==> config.mk <==
export PLATFORM = ihp-sg13g2
export DESIGN_NAME = vec_mem_sequencer
export DESIGN_NICKNAME = d
export VERILOG_FILES = /design/src/rtl/vec_mem_sequencer.sv
export SDC_FILE = /design/constraint.sdc
export NUM_CORES = 1
export LEC_CHECK = 0
export BUFFER_PORTS_ARGS = -buffer_cell sg13g2_buf_2
export CAP_MARGIN = 20
export CORE_ASPECT_RATIO = 1.5
export CORE_MARGIN = 24
export CORE_UTILIZATION = 45
export CTS_CLUSTER_DIAMETER = 50
export CTS_CLUSTER_SIZE = 6
export DETAILED_ROUTE_END_ITERATION = 8
export GPL_ROUTABILITY_DRIVEN = 0
export PLACE_DENSITY = 0.71
export SLEW_MARGIN = 20
export SYNTH_ARGS = -nofsm -noshare
export SYNTH_HDL_FRONTEND = slang
export SYNTH_SLANG_ARGS = --single-unit
==> constraint.sdc <==
create_clock -name clk -period 2.79 [get_ports clk]
set_input_delay 0.279 -clock clk [delete_from_list [all_inputs] [get_ports clk]]
set_output_delay 0.279 -clock clk [all_outputs]
set_load 0.01 [all_outputs]
==> src/rtl/vec_mem_sequencer.sv <==
// Vector memory sequencer: breaks one vector load/store into LANES
// consecutive word or halfword beats on a single-beat memory port,
// assembles the load result and signals completion to the pipeline.
//
// state  | meaning
// IDLE   | waiting for start; operands latched on accept
// ACCESS | issuing one beat per lane, advancing on mem_ready
// FINISH | one-cycle done pulse, vec_we for loads, pipeline released
module vec_mem_sequencer #(
  parameter int LANES  = 4,
  parameter int DATA_W = 32,
  parameter int ADDR_W = 32
) (
  input  logic                    clk,
  input  logic                    rst,
  input  logic                    start,
  input  logic                    is_store,
  input  logic                    half,
  input  logic [ADDR_W-1:0]       base_addr,
  input  logic [LANES*DATA_W-1:0] store_vec,
  input  logic                    mem_ready,
  input  logic [DATA_W-1:0]       mem_rdata,
  output logic                    mem_req,
  output logic                    mem_we,
  output logic                    mem_half,
  output logic [ADDR_W-1:0]       mem_addr,
  output logic [DATA_W-1:0]       mem_wdata,
  output logic [LANES*DATA_W-1:0] load_vec,
  output logic                    vec_we,
  output logic                    stall,
  output logic                    busy,
  output logic                    done
);

  localparam int LANE_W = $clog2(LANES);

  localparam logic [1:0] ST_IDLE   = 2'd0;
  localparam logic [1:0] ST_ACCESS = 2'd1;
  localparam logic [1:0] ST_FINISH = 2'd2;

  localparam logic [LANE_W-1:0] LAST_LANE = LANE_W'(LANES - 1);

  logic [1:0]              state_q, state_d;
  logic                    is_store_q, is_store_d;
  logic                    half_q, half_d;
  logic [ADDR_W-1:0]       base_q, base_d;
  logic [LANES*DATA_W-1:0] store_q, store_d;
  logic [LANES*DATA_W-1:0] load_vec_q, load_vec_d;
  logic [LANE_W-1:0]       lane_q, lane_d;

  logic                    in_idle, in_access, in_finish;
  logic [ADDR_W-1:0]       lane_a, lane_off;
  logic [DATA_W-1:0]       lane_word;
  int unsigned             lane_idx;

  assign in_idle   = (state_q == ST_IDLE);
  assign in_access = (state_q == ST_ACCESS);
  assign in_finish = (state_q == ST_FINISH);

  // Lane byte offset is lane*2 or lane*4; the add below wraps modulo 2^ADDR_W.
  assign lane_idx  = 32'(lane_q);
  assign lane_a    = ADDR_W'(lane_q);
  assign lane_off  = half_q ? (lane_a << 1) : (lane_a << 2);
  assign lane_word = store_q[lane_idx*DATA_W +: DATA_W];

  // Next-state, operand latch, lane counter and load assembly
  always_comb begin
    state_d    = state_q;
    is_store_d = is_store_q;
    half_d     = half_q;
    base_d     = base_q;
    store_d    = store_q;
    lane_d     = lane_q;
    load_vec_d = load_vec_q;
    case (state_q)
      ST_IDLE: begin
        if (start) begin
          is_store_d = is_store;
          half_d     = half;
          base_d     = base_addr;
          store_d    = store_vec;
          lane_d     = '0;
          state_d    = ST_ACCESS;
        end
      end
      ST_ACCESS: begin
        if (mem_ready) begin
          if (!is_store_q) begin
            load_vec_d[lane_idx*DATA_W +: DATA_W] =
              half_q ? DATA_W'(mem_rdata[15:0]) : mem_rdata;
          end
          if (lane_q == LAST_LANE) begin
            state_d = ST_FINISH;
          end else begin
            lane_d = lane_q + 1'b1;
          end
        end
      end
      ST_FINISH: begin
        // start here is deliberately dropped; it is taken on the next IDLE cycle
        state_d = ST_IDLE;
      end
      default: begin
        state_d = ST_IDLE;
      end
    endcase
  end

  // State and operand registers, cleared asynchronously
  always_ff @(posedge clk or negedge rst) begin
    if (!rst) begin
      state_q    <= ST_IDLE;
      is_store_q <= 1'b0;
      half_q     <= 1'b0;
      base_q     <= '0;
      store_q    <= '0;
      lane_q     <= '0;
      load_vec_q <= '0;
    end else begin
      state_q    <= state_d;
      is_store_q <= is_store_d;
      half_q     <= half_d;
      base_q     <= base_d;
      store_q    <= store_d;
      lane_q     <= lane_d;
      load_vec_q <= load_vec_d;
    end
  end

  // Memory port is decoded purely from state and latched operands, so it
  // holds steady while mem_ready is low and is zero outside ACCESS.
  always_comb begin
    mem_req   = in_access;
    mem_we    = in_access & is_store_q;
    mem_half  = in_access & half_q;
    mem_addr  = in_access ? (base_q + lane_off) : '0;
    mem_wdata = '0;
    if (in_access) begin
      mem_wdata = half_q ? DATA_W'(lane_word[15:0]) : lane_word;
    end
  end

  // Pipeline handshake: stall drops in FINISH so the stage advances with done
  always_comb begin
    vec_we   = in_finish & ~is_store_q;
    done     = in_finish;
    busy     = ~in_idle;
    stall    = in_access | (in_idle & start);
    load_vec = load_vec_q;
  end

endmodule

# After elaboration in Yosys (flattened, before gate mapping)
# Index checks and enable logic that the tools add are counted.
# op_classes
n_addsub	3
n_eq_ne	7
shifts	3
muxes	14
bitwise	7
n_reduce_logical	6
# ops
cell	count
bitwise mux 128 bit	1
2-to-1 mux 32 bit	4
variable shift 32 x 34 -> 128 bit, first input constant	1
variable part select 128 x 8 -> 32 bit	1
variable part select 32 x 34 -> 128 bit	1
negator 7 -> 34 bit	1
adder 32 x 4 -> 32 bit	1
2-to-1 mux 2 bit	6
one-hot mux 2 bit (2 select lines)	2
!= test 2 bit, second input constant	3
AND reduction 3 bit	2
bitwise AND 1 bit	4
equality test 2 bit, second input constant	2
2-to-1 mux 4 bit	1
AND reduction 4 bit	1
adder 2 x 1 -> 2 bit, second input constant	1
equality test 2 x 1 -> 1 bit, second input constant	1
zero test 2 bit	1
!= test 2 x 1 -> 1 bit, second input constant	1
NOT 1 bit	2
AND reduction 2 bit	1
nonzero test 2 bit	1
OR 1 bit	1
# word_totals
regBits	294
elab_cells	47

# Logic depth before layout (Yosys ltp)
# Gate-level depths: netlist (run 1).
# depth
ltp_word	4
ltp_mapped	11

# Least setup slack after synthesis (run 1)
# Ideal clock, no wire load.
# synth_path
path_type	register to output
from	reg base_q[15]
to	out mem_addr[31]
arrival_ps	1187
required_time_ps	2511
path_slack_ps	1324
stages_incl_launch_ff	8
path_buffers	1
path_cell_list	dfrbpq_1 and4_2 nand4_1 or2_1 buf_8 or3_2 or3_1 a21oi_1
# synth_between
elab_chain_cells	2
# synth_rtl
element	line_no	source
start: declaration	46	logic [ADDR_W-1:0] base_q, base_d;
start signal: assignment	123	base_q <= base_d;
adder 32 x 4 -> 32 bit	136	mem_addr = in_access ? (base_q + lane_off) : '0;
2-to-1 mux 32 bit	136	
end: declaration	26	output logic [ADDR_W-1:0] mem_addr,
# Every way passes these cells.

# Worst setup path after layout (run 1)
# layout_path
from	reg lane_q[0]
to	out mem_wdata[11]
# layout_between
elab_chain_cells	3
# layout_rtl
element	line_no	source
start: declaration	49	logic [LANE_W-1:0] lane_q, lane_d;
start signal: assignment	125	lane_q <= lane_d;
variable part select 128 x 8 -> 32 bit	64	assign lane_word = store_q[lane_idx*DATA_W +: DATA_W];
2-to-1 mux 32 bit	139	mem_wdata = half_q ? DATA_W'(lane_word[15:0]) : lane_word;
2-to-1 mux 32 bit	138	if (in_access) begin
end: declaration	27	output logic [DATA_W-1:0] mem_wdata,
# Every way passes these cells.

==> flow_results.org, run 1 <==
** Outcome
- Status :: completed

** Synthesis
- Cell Area, Synth :: 23500 um2
- By area, the combinational part of the netlist is dominated by multiplexers.
- The average instance in the mapped netlist occupies 24.3 um2.
- The synthesized netlist devotes 3.09% of its cell area to compound gates.
- The portion of synthesized area spent on multiplexers is 22.6%.
- Dominant synthesized flop cell :: sg13g2_dfrbpq_1
- Synth unique cells :: 35
- The synthesized design spends more area on one cell type than any other, namely sg13g2_dfrbpq_1.
- For this run, the number of Yosys warnings is 1.
- Proportion of synthesized chip area in sequential cells :: 61.2%
- Area fraction in and, or, nand and nor cells after synthesis :: 8.04%
- Area share of xor/xnor cells in the synthesized design :: 1.73%
- Post-Synthesis Cells :: 967
- The top cell type by area accounts for 61.2% of the synthesized area.
- Synth Register Bits :: 294
- Net count after synthesis :: 1165
- Yosys attributes the largest share of cell area to sg13g2_dfrbpq_1 61%, sg13g2_mux2_1 17%, sg13g2_mux4_1 5.2%.

** GRT
- Entering global routing, the biggest net connects 9 pins.
- Antenna violations before repair :: 0
- Vias in the first global route :: 10200
- Global-route wire length before repair :: 80800 um
- Remaining global-route overflow :: 0
- Global routing used 9.40% of the available tracks.

** Setup path
- Worst R2R Setup Slack :: 1.03 ns
- The signal on the critical path passes through buf_1 -> buf_1 -> buf_1 -> buf_1 -> mux4_1 -> and2_1 -> buf_2.
- Crit path buf inv count :: 5
- Depth of the worst register-to-register path :: 9
- Kind of cell adding the most delay to the critical path :: buffers and inverters
- Data arrival time of the critical path :: 2.15 ns
- Setup crit start kind :: flip-flop
- Along the worst path, the maximum fanout reaches 8.
- Critical Path Max Stage Delay :: 0.34 ns
- Critical setup path kind :: reg -> out
- Worst reg2reg endpoint :: load_vec[26]$_DFFE_PN0P_
- The worst register-to-register path begins at state_q[0]$_DFFE_PN0P_.
- STA puts the critical path data required time at 2.51 ns.
- Top cell by count, worst path :: sg13g2_buf_1
- In this run the worst setup path begins at lane_q[0]$_DFFE_PN0P_.
- STA classifies the critical path endpoint as a primary output.
- On the critical path, the stage with the largest delay is an instance of sg13g2_buf_1.
- In this run the number of cells on the critical path is 7.
- End of the critical path :: mem_wdata[11]

** Clock network
- Clock tree synthesis found a total of 294 sinks.
- Count of H-tree levels built during CTS :: 3
- Max Buffers Root-to-Sink :: 3
- The later pin in the worst-skew pair is clocked with a latency of 0.33 ns.
- The root buffer cell chosen for the clock tree is sg13g2_buf_8.
- TritonCTS built the clock tree.
- Post-CTS resize count :: 0
- Post-CTS setup-driven buffer insertion count :: 0
- Number of buffers added by the clock tree synthesis step :: 60
- Number of hold-repair buffers added at the cts stage :: 0
- Clock slew at the register clock pins of the worst setup and hold paths :: 0.02 ns

** Power and ir drop
- Internal Dissipation :: 14.5 mW
- Power density of the placed cells :: 630 nW/um2
- Proportion of power drawn by the clock network :: 23.8%
- Peak supply drop :: 5.81 mV
- Relative contribution of sequential cells to total power :: 48.6%
- Combinational Power Share :: 27.5%
- Static leakage :: 1580 nW
- In this run switching power makes up 24.0% of total power.
- Pwr Total :: 19.1 mW
- Summed over all nets, the switching power comes to 4.59 mW.

** Drt
- Wire length on Metal2 :: 27800 um
- For this block, the initial DRC count from the detailed router was 499.
- Dividing the detail-routed via count by the number of cells gives 6.11.
- The detail route stage leaves a number of antenna-violating nets equal to 0.
- Detail Route Metal3 WL :: 27300 um
- The first detailed-routing pass took 4 iterations.
- Metal4 wire length :: 866 um
- Vias after detailed routing :: 9227
- After detailed routing, the total wire length is 56000 um.
- Number of DRC violations after detailed routing :: 0
- Wire per inst :: 37.1 um

** Timing
- Worst-Margin Slew :: 0.655 ns
- Setup slack closes at 0.357 ns.
- Measured against its own limit, the worst slew margin works out to 73.9%.
- Final hold viol count :: 0
- Unrepaired setup endpoints after global routing :: no
- Pins over their fanout limit :: 0
- Setup_tns :: 0 ns
- The worst path in the final design needs a cycle of 2.43 ns, including I/O delays and setup.
- Final Setup Violations :: 0
- Fmax :: 0.411 GHz
- Max-slew violation count :: 0
- Final hold analysis gives a worst-case slack of 0.140 ns.
- In the finished design, the share of the clock period the worst path needs comes to 87.2%.
- Worst Clk Skew :: 0.00833 ns

** Placement
- Placement-stage worst setup slack :: 0.679 ns
- Detail Placement HPWL :: 45700 um
- Port Buffers :: 396
- Once placement finished, the instance area stood at 27500 um2.

** Floorplan
- The die covers 77000 um2.
- Core outline area :: 51400 um2
- Count of boundary I/O pins :: 397
- Die height :: 328 um
- Row generation in the floorplan step produced 73 rows.
- The initial utilization of the core area, before any placement, comes to 45.8%.
- The die is 235 um wide.
- Number of tap cells inserted :: 0

** Layout
- Highest-count cells in the layout ignoring fill and taps :: 399 x sg13g2_buf_2, 294 x sg13g2_dfrbpq_1, 225 x sg13g2_mux2_1, 140 x sg13g2_buf_1, 97 x sg13g2_nand2_1
- Most frequent standard cell in the layout excluding fill and tap cells :: sg13g2_buf_2
- For this run, the post-layout net count is 1699.
- The finished cells cover 30300 um2.
- Fraction of layout instances using a drive strength above 1 :: 31.5%
- Area added between synthesis and finish :: 28.8%
- Antenna diodes :: 0

** Run
- Max-cap violations in this run came to 0.

** Worst hold path
- In this run the worst hold path is classified as in -> reg.
- Launch instance of the worst min-delay path :: start
sequential cells by signal, indices dropped and copies added (netlist names):
name / count
base_q: 32
half_q: 1
is_store_q: 1
store_q: 128
state_q: 2
load_vec: 128
lane_q: 2
cell usage after synthesis (all sizes together), types with 6 or more instances:
cell type / n
dfrbpq: 294
mux2: 226
nand2: 98
buf: 68
o21ai: 67
and2: 37
nor2: 37
mux4: 32
xnor2: 27
inv: 16
nor4: 13
nor3: 12
a21oi: 6
and4: 6
kinds of logic (layout without fill, tap and decap cells):
kind of cell              count (synthesis)  in the layout
DFF                                     294            294
muxes                                   258            258
and+or+nand+nor                         225            225
buffers and inverters                    84            628
AOI/OAI and AO/OA                        78             78
xor gates and xnor gates                 28             28
worst min-delay path by stage:
stage | cells after the start | endpoint
4_1_cts | 2 | store_q[105]$_DFFE_PN0P_
2_1_floorplan | 2 | load_vec[112]$_DFFE_PN0P_
5_1_grt | 2 | store_q[42]$_DFFE_PN0P_
6_report | 2 | lane_q[0]$_DFFE_PN0P_
3_5_place_dp | 2 | load_vec[22]$_DFFE_PN0P_
3_3_place_gp | 2 | load_vec[21]$_DFFE_PN0P_
worst register-to-register path, delay by kind of cell (launching register included):
family                 cells  stage delay, ns
AOI/OAI and AO/OA          1            0.11
buffers and inverters      4            0.72
DFF                        1            0.20
and+or+nand+nor            4            0.59
area by class of cell:
type                       count  area (um2)
multi-input combinational    589        8350
timing repair buffer         540        4650
fill                        2518       21100
inverter                      16        94.3
clock buffer                  66        2780
clock inverter                 6        38.1
sequential                   294       14400
through the flow:
stage	std cells	utilization (%)
floorplan	967	-
global placement	1439	53.5
CTS	1511	59.0
finish	1511	59.0
detailed placement	1439	53.5
global route	1511	59.0
power groups by stage:
stage	Combinational, mW	Sequential (mW)	Clock (mW)
2_1_floorplan	3.15	9.20	0
3_3_place_gp	5.24	9.30	0
3_5_place_dp	5.29	9.34	0
4_1_cts	5.33	9.31	4.58
5_1_grt	5.71	9.47	4.73
6_report	5.26	9.28	4.55
metal layers:
metal	vias to the layer above	share of wire [%]	track usage, %
Metal5	-	0.0071	0
Metal4	2	1.5	0.0959
Metal3	110	49	16.3
Metal2	4354	50	21.7
Metal1	4761	-	-
Power figures use the tool's default switching activity.
==> run 2, diff against run 1 <==
Settings changed: CORE_ASPECT_RATIO 1.5 to 1.1.
==> run 2 against run 1 <==
Net effect:
- sequential power is essentially flat
- clock power increased by 2%
- utilization is 0.38 points higher
- flip-flop and latch count stayed put
- clock skew grew 0.00089 ns
- combinational power hardly changed
- design area about the same
- critical path depth down 1
- highest routed layer unchanged
==> flow_results.org, run 2 (synthesis gave the netlist of run 1 again) <==
** Setup path
- Origin of the worst setup path :: lane_q[0]$_DFFE_PN0P_
- Critical setup path kind :: reg -> out
- The endpoint identified for the worst register-to-register timing path is load_vec[8]$_DFFE_PN0P_.
- Data arrival time of the critical path :: 1.92 ns (-0.23 ns)
- The slowest stage of the critical path belongs to the cell sg13g2_buf_1.
- Max Fanout on Critical Path :: 8 (unchanged)
- Setup crit start kind :: flip-flop
- STA classifies the critical path endpoint as a primary output.
- Worst R2R Setup Slack :: 1.05 ns (+0.02 ns)
- The number of cells on the worst reg-to-reg path is 10 (+1).
- Top cell by count, worst path :: sg13g2_buf_1
- The delay of the slowest cell on the worst path was 0.35 ns (about the same).
- Data required, critical path :: 2.51 ns (about the same)
- Launching point of the worst reg2reg path :: state_q[0]$_DFFE_PN0P_
- Cell-by-cell trace of the critical path :: buf_1 -> buf_1 -> buf_1 -> mux4_1 -> and2_1 -> buf_2

** GRT
- Antenna violations before repair :: 0 (unchanged)
- The first-pass GRT wire length was 80500 um (-0.35%).
- Remaining global-route overflow :: 0 (unchanged)
- The number of global-route vias before repair is 10100 (-0.97%).
- The aggregate global-route resource usage is 9.35% (-0.043 points).
- The largest net degree at the start of global routing was 9 (unchanged).

** Timing
- The setup clock skew after layout was 0.00921 ns (+0.000885 ns).
- Unrepaired setup endpoints after global routing :: no
- Pins over their fanout limit :: 0 (unchanged)
- The aggregate negative setup slack is 0 ns (unchanged).
- The relative max-transition margin came to 83.8% (+9.9 points).
- The count of final setup violators was 0 (unchanged).
- The slew at the pin with the worst max-slew slack was 0.406 ns (-0.249 ns).
- The time the final worst path needs with I/O delays and setup is 2.20 ns (-0.237 ns).
- Tcrit/Tclk final :: 78.7% (-8.5 points)
- Fmax :: 0.455 GHz (+11%)
- Final hold viol count :: 0 (unchanged)
- Max-slew violation count :: 0 (unchanged)

** Layout
- The net total in the final layout is 1694 (-0.29%).
- The non-filler instance count after layout came to 1507 (-0.26%).
- The ratio of cells with drive above 1 in the final layout is 31.9% (+0.42 points).
- Most frequent standard cell in the layout excluding fill and tap cells :: sg13g2_buf_2
- The growth of design area from synthesis to finish was 28.8% (about the same).
- The finished layout cell area was 30300 um2 (about the same).
- The antenna diode count came to 0 (unchanged).
- The number of filler instances in the final layout came to 2499 (-0.75%).
- Highest-count cells in the layout ignoring fill and taps :: 400 x sg13g2_buf_2, 294 x sg13g2_dfrbpq_1, 225 x sg13g2_mux2_1, 133 x sg13g2_buf_1, 97 x sg13g2_nand2_1

** Clock network
- Post-CTS resize count :: 0 (unchanged)
- Clock slew at the register clock pins of the worst setup and hold paths :: 0.02 ns (about the same)
- In this run the clock root is driven by a sg13g2_buf_8.
- The number of setup buffers added after CTS is 0 (unchanged).
- Max Buffers Root-to-Sink :: 3 (unchanged)
- TritonCTS built the clock tree.
- Number of buffers added by the clock tree synthesis step :: 62 (+3.3%)
- The number of hold-repair buffers added at the cts stage came to 0 (unchanged).
- The clock latency at the later pin of the worst-skew pair is 0.33 ns (about the same).
- Sink count of the clock tree :: 294 (unchanged)
- Count of H-tree levels built during CTS :: 3 (unchanged)

** Drt
- The number of nets with antenna violations after detailed routing came to 0 (unchanged).
- Routed vias/inst :: 6.07 (-0.61%)
- Vias after detailed routing :: 9146 (-0.88%)
- The post-detailed-routing wire length was 56800 um (+1.3%).
- The post-route DRC violation count came to 0 (unchanged).
- The average wire length per cell after detail routing was 37.7 um (+1.6%).
- The number of iterations in the first detailed-routing pass came to 4 (unchanged).
- The total Metal4 wirelength after detailed routing is 724 um (-16%).
- The number of design-rule violations left by the first detailed-router iteration came to 424 (-15%).
- The Metal3 routed wirelength came to 29300 um (+7.2%).
- Wire length on Metal2 :: 26800 um (-3.9%)

** Worst hold path
- The instance count along the most critical hold path was 2 (unchanged).
- For hold timing, the worst endpoint is lane_q[0]$_DFFE_PN0P_.
- The tightest min-delay check is of the in -> reg type.
- The startpoint identified for the worst hold timing path is start.

** Power and ir drop
- The maximum resistive drop on vdd is 7.86 mV (+35%).
- The leakage dissipation is 1560 nW (-1.4%).
- Power density of the placed cells :: 633 nW/um2 (+0.43%)

** Placement
- The count of buffers inserted at the top-level ports is 396 (unchanged).
- The post-DP HPWL was 46200 um (+0.91%).
- The cell count after placement came to 1432 (-0.49%).
- DP Area :: 27400 um2 (-0.20%)

** Floorplan
- Number of tap cells inserted :: 0 (unchanged)
- Die extent in x :: 266 um (+13%)
- Die height :: 288 um (-12%)
- Count of boundary I/O pins :: 397 (unchanged)
- Core outline area :: 51100 um2 (-0.62%)
- The placement row count was 62 (-15%).
- The starting utilization of the core area was 46.1% (+0.29 points).
- The total die area came to 76600 um2 (-0.55%).

** Outcome
- The run finished with clean final reports.

** Run
- Max-capacitance violation count :: 0 (unchanged)
==> run 2: cell count changes in the layout (fill, tap and decap cells not counted), sizes merged <==
cell | before | now
inv | 22 | 23
buf | 606 | 601
==> run 2: layout make-up <==
class                   instances  area, um2  area share, %
multi-input cells             589       8350           27.5
clock inverters                 7       52.6          0.174
repair buffers                533       4590           15.2
flip-flops and latches        294      14400           47.5
clock buffers                  68       2820           9.31
inverters                      16       94.3          0.311
==> run 2: worst max-delay path: cells and delay by family (launching register included) <==
family                 cells  cell delay [ns]
multiplexers               1             0.32
flip-flops                 1             0.21
AND/OR/NAND/NOR            1             0.08
buffers and inverters      4             0.97
==> run 2: power breakdown <==
| part | internal [mW] | switching (mW) |
|---|---|---|
| logic | 2.86 | 2.38 |
| registers | 8.47 | 0.838 |
| clock network | 3.22 | 1.41 |
==> run 2: metal layers <==
layer,track usage (%),part of all wire [%]
Metal2,20.5,47
Metal3,17.2,52
Metal4,0,1.3
Metal5,0,0.0053
==> run 2: metrics by stage <==
stage | utilization [%] | worst slack [ns] | total power, mW | hold slack [ns]
5_1_grt | 59.4 | 0.434 | 20.0 | 0.0872
6_report | 59.4 | 0.595 | 19.2 | 0.113
4_1_cts | 59.4 | 0.526 | 19.3 | 0.100
3_3_place_gp | 53.7 | 0.922 | 14.5 | 0.271
2_1_floorplan | - | 1.32 | 12.3 | 0.288
3_5_place_dp | 53.7 | 0.906 | 14.6 | 0.275
==> run 2: how the worst max path moves through the flow <==
stage / cells after the start / slack [ns] / to
floorplan: 7 / 1.32 / mem_addr[31]
global placement: 6 / 0.92 / mem_wdata[6]
detailed placement: 6 / 0.91 / mem_wdata[26]
CTS: 6 / 0.53 / mem_wdata[26]
global route: 6 / 0.43 / mem_wdata[26]
finish: 6 / 0.59 / mem_wdata[26]
==> run 3, diff against run 2 <==
Clock period 2.79 ns to 2.2 ns, I/O delays scaled along.
==> run 3 against run 2 <==
Net effect:
- count of clock-buffer cells in the layout did not move
- clock power rose by 27%
- highest routed layer unchanged
- worst setup slack got worse by 0.41 ns
==> flow_results.org, run 3 (synthesis gave the netlist of run 1 again) <==
** GRT
- Remaining global-route overflow :: 0 (unchanged)
- Total track usage :: 9.43% (+0.075 points)
- The initial antenna violation count is 0 (unchanged).
- The number of global-route vias before repair is 10200 (+0.90%).
- The largest net degree at the start of global routing was 9 (unchanged).
- Global-route wire length before repair :: 81100 um (+0.67%)

** Setup path
- Origin of the worst setup path :: lane_q[0]$_DFFE_PN0P_
- End of the critical path :: mem_wdata[23]
- Data arrival time of the critical path :: 1.80 ns (-0.12 ns)
- CP Capture Type :: primary output
- The signal on the critical path passes through buf_1 -> buf_2 -> buf_1 -> mux4_1 -> and2_1 -> buf_2.
- Max Fanout on Critical Path :: 8 (unchanged)
- Among all stages on the critical path, the largest delay is contributed by sg13g2_buf_1.
- The worst setup path is of the reg -> out kind.
- The worst setup path is launched from a flip-flop.
- The worst path required time was 1.98 ns (-0.53 ns).
- The setup slack of the worst register-to-register path came to 0.51 ns (-0.54 ns).
- The number of cells on the worst reg-to-reg path was 8 (-2).
- In this run the critical register-to-register path is launched from state_q[0]$_DFFE_PN0P_.
- The delay of the slowest cell on the worst path was 0.33 ns (-0.02 ns).
- Worst reg2reg endpoint :: load_vec[117]$_DFFE_PN0P_

** Layout
- Layout fillers :: 2478 (-0.84%)
- The top cell types in the final layout, fill and taps aside, are 405 x sg13g2_buf_2, 294 x sg13g2_dfrbpq_1, 225 x sg13g2_mux2_1, 131 x sg13g2_buf_1, 97 x sg13g2_nand2_1.
- Final Cell Area :: 30400 um2 (+0.36%)
- The final core utilization is 59.6% (+0.21 points).
- The ratio of cells with drive above 1 in the final layout was 32.2% (+0.31 points).
- Leaving out fill and tap cells, the most frequent cell in the layout is sg13g2_buf_2.
- From synthesis to final layout, the design area changed by 29.3%.
- The antenna diode count is 0 (unchanged).
- Final net count :: 1702 (+0.47%)

** Power and ir drop
- Static leakage :: 1560 nW (about the same)
- Power density of the placed cells :: 801 nW/um2 (+27%)
- The maximum resistive drop on vdd came to 9.17 mV (+17%).

** Placement
- DP Area :: 27500 um2 (+0.40%)
- The post-DP HPWL came to 46200 um (+0.18%).
- The count of buffers inserted at the top-level ports came to 396 (unchanged).

** Drt
- First-pass iteration count of the detailed router :: 4 (unchanged)
- The Metal2 wire length was 27100 um (+1.2%).
- Detail Route Metal3 WL :: 29500 um (+0.65%)
- The post-detailed-routing wire length is 56800 um (+0.12%).
- Number of DRC violations after detailed routing :: 0 (unchanged)
- Number of design-rule violations left by the first detailed-router iteration :: 353 (-17%)
- Wire per inst :: 37.5 um (-0.34%)
- Metal4 wire length :: 271 um (-63%)
- The number of nets with antenna violations after detailed routing was 0 (unchanged).
- The number of vias per cell after detailed routing is 6.05 (-0.23%).
- The total via count after detailed routing was 9167 (+0.23%).

** Floorplan
- Initial core utilization :: 46.1% (unchanged)
- Standard-cell row count :: 62 (unchanged)
- The y dimension of the die came to 288 um (unchanged).
- The overall die width is 266 um (unchanged).
- Number of tap cells inserted :: 0 (unchanged)
- Count of boundary I/O pins :: 397 (unchanged)
- Core outline area :: 51100 um2 (unchanged)
- Full die area :: 76600 um2 (unchanged)

** Clock network
- Clock tree synthesis selected as its root buffer the cell sg13g2_buf_8.
- Count of H-tree levels built during CTS :: 3 (unchanged)
- The clock-pin transition on the worst setup and hold timing paths is 0.02 ns (about the same).
- The clock sink total is 294 (unchanged).
- The CTS buffer count was 62 (unchanged).
- Clock tree from TritonCTS :: built
- The clock latency at the later pin of the worst-skew pair came to 0.34 ns (about the same).
- Max Buffers Root-to-Sink :: 3 (unchanged)
- Number of hold-repair buffers added at the cts stage :: 0 (unchanged)

** Timing
- The setup clock skew after layout was 0.0127 ns (+0.00344 ns).
- Of the available clock period, the critical path in the final layout requires 91.8%.
- Setup_tns :: 0 ns (unchanged)
- The number of max-fanout violations in the final report came to 0 (unchanged).
- Unrepaired setup endpoints after global routing :: no
- The slew at the pin with the worst max-slew slack came to 0.519 ns (+0.113 ns).
- The relative max-transition margin was 79.3% (-4.5 points).
- The worst path in the final design needs a cycle of 2.02 ns, including I/O delays and setup.
- Fmax :: 0.495 GHz
- The count of pins over their slew limit was 0 (unchanged).
- The count of final setup violators came to 0 (unchanged).
- Final hold viol count :: 0 (unchanged)

** Worst hold path
- The tightest min-delay check is of the in -> reg type.
- The startpoint identified for the worst hold timing path is start.

** Run
- The number of max-cap violations was 0 (unchanged).

** Outcome
- The run finished with clean final reports.
==> run 3: cell types whose count changed in the layout (fill, tap and decap cells not counted), moves of 2 or more <==
cell / before / now
sg13g2_buf_1: 133 / 131
sg13g2_buf_2: 400 / 405
sg13g2_buf_4: 0 / 4
sg13g2_inv_1: 15 / 17
sg13g2_inv_2: 6 / 1
sg13g2_inv_4: 2 / 4
==> run 3: area by class of cell <==
type / instances / area [um2] / share of cell area, %
Clock inverter: 6 / 49.0 / 0.161
Multi-Input combinational cell: 589 / 8350 / 27.4
Clock buffer: 68 / 2820 / 9.28
Sequential cell: 294 / 14400 / 47.3
Timing Repair Buffer: 541 / 4710 / 15.5
Inverter: 16 / 94.3 / 0.310
==> run 3: worst min-delay path by stage <==
stage,cells after the start,slack [ns],endpoint
final,2,0.05,lane_q[0]$_DFFE_PN0P_
after global routing,2,0.02,lane_q[0]$_DFFE_PN0P_
after CTS,2,0.03,lane_q[0]$_DFFE_PN0P_
after detailed placement,2,0.27,load_vec[89]$_DFFE_PN0P_
after global placement,2,0.27,load_vec[91]$_DFFE_PN0P_
after floorplan,2,0.29,load_vec[112]$_DFFE_PN0P_
==> run 3: metrics by stage <==
stage,instances,power (mW),setup WS [ns],hold slack (ns)
3_5_place_dp,1440,18.6,0.434,0.275
2_1_floorplan,967,15.7,0.793,0.288
4_1_cts,1514,24.5,0.0666,0.0320
3_3_place_gp,1440,18.5,0.447,0.271
5_1_grt,1514,25.4,0.0123,0.0185
6_report,1514,24.4,0.180,0.0543
==> run 3: routing by layer <==
layer / global-route usage, % / share of wire [%] / up-vias
Metal5: 0 / 0.035 / -
Metal4: 0 / 0.48 / 7
Metal3: 17.5 / 52 / 74
Metal2: 20.4 / 48 / 4317
Metal1: - / - / 4769
==> run 3: critical path, delay by kind of cell (launching register included) <==
family	cells	cell delay (ns)
multiplexers	1	0.31
AND/OR/NAND/NOR	1	0.10
flip-flops	1	0.22
buffers and inverters	4	0.84
==> run 3: report_power, final <==
part | internal, mW | total, mW | switching [mW]
sequential | 10.7 | 11.8 | 1.08
combinational | 3.65 | 6.69 | 3.04
clock | 4.08 | 5.87 | 1.79
==> run 3: what timing repair did <==
item,CTS,global route
endpoints found under the setup margin,0,14
resized for setup,0,2
setup buffers,0,0
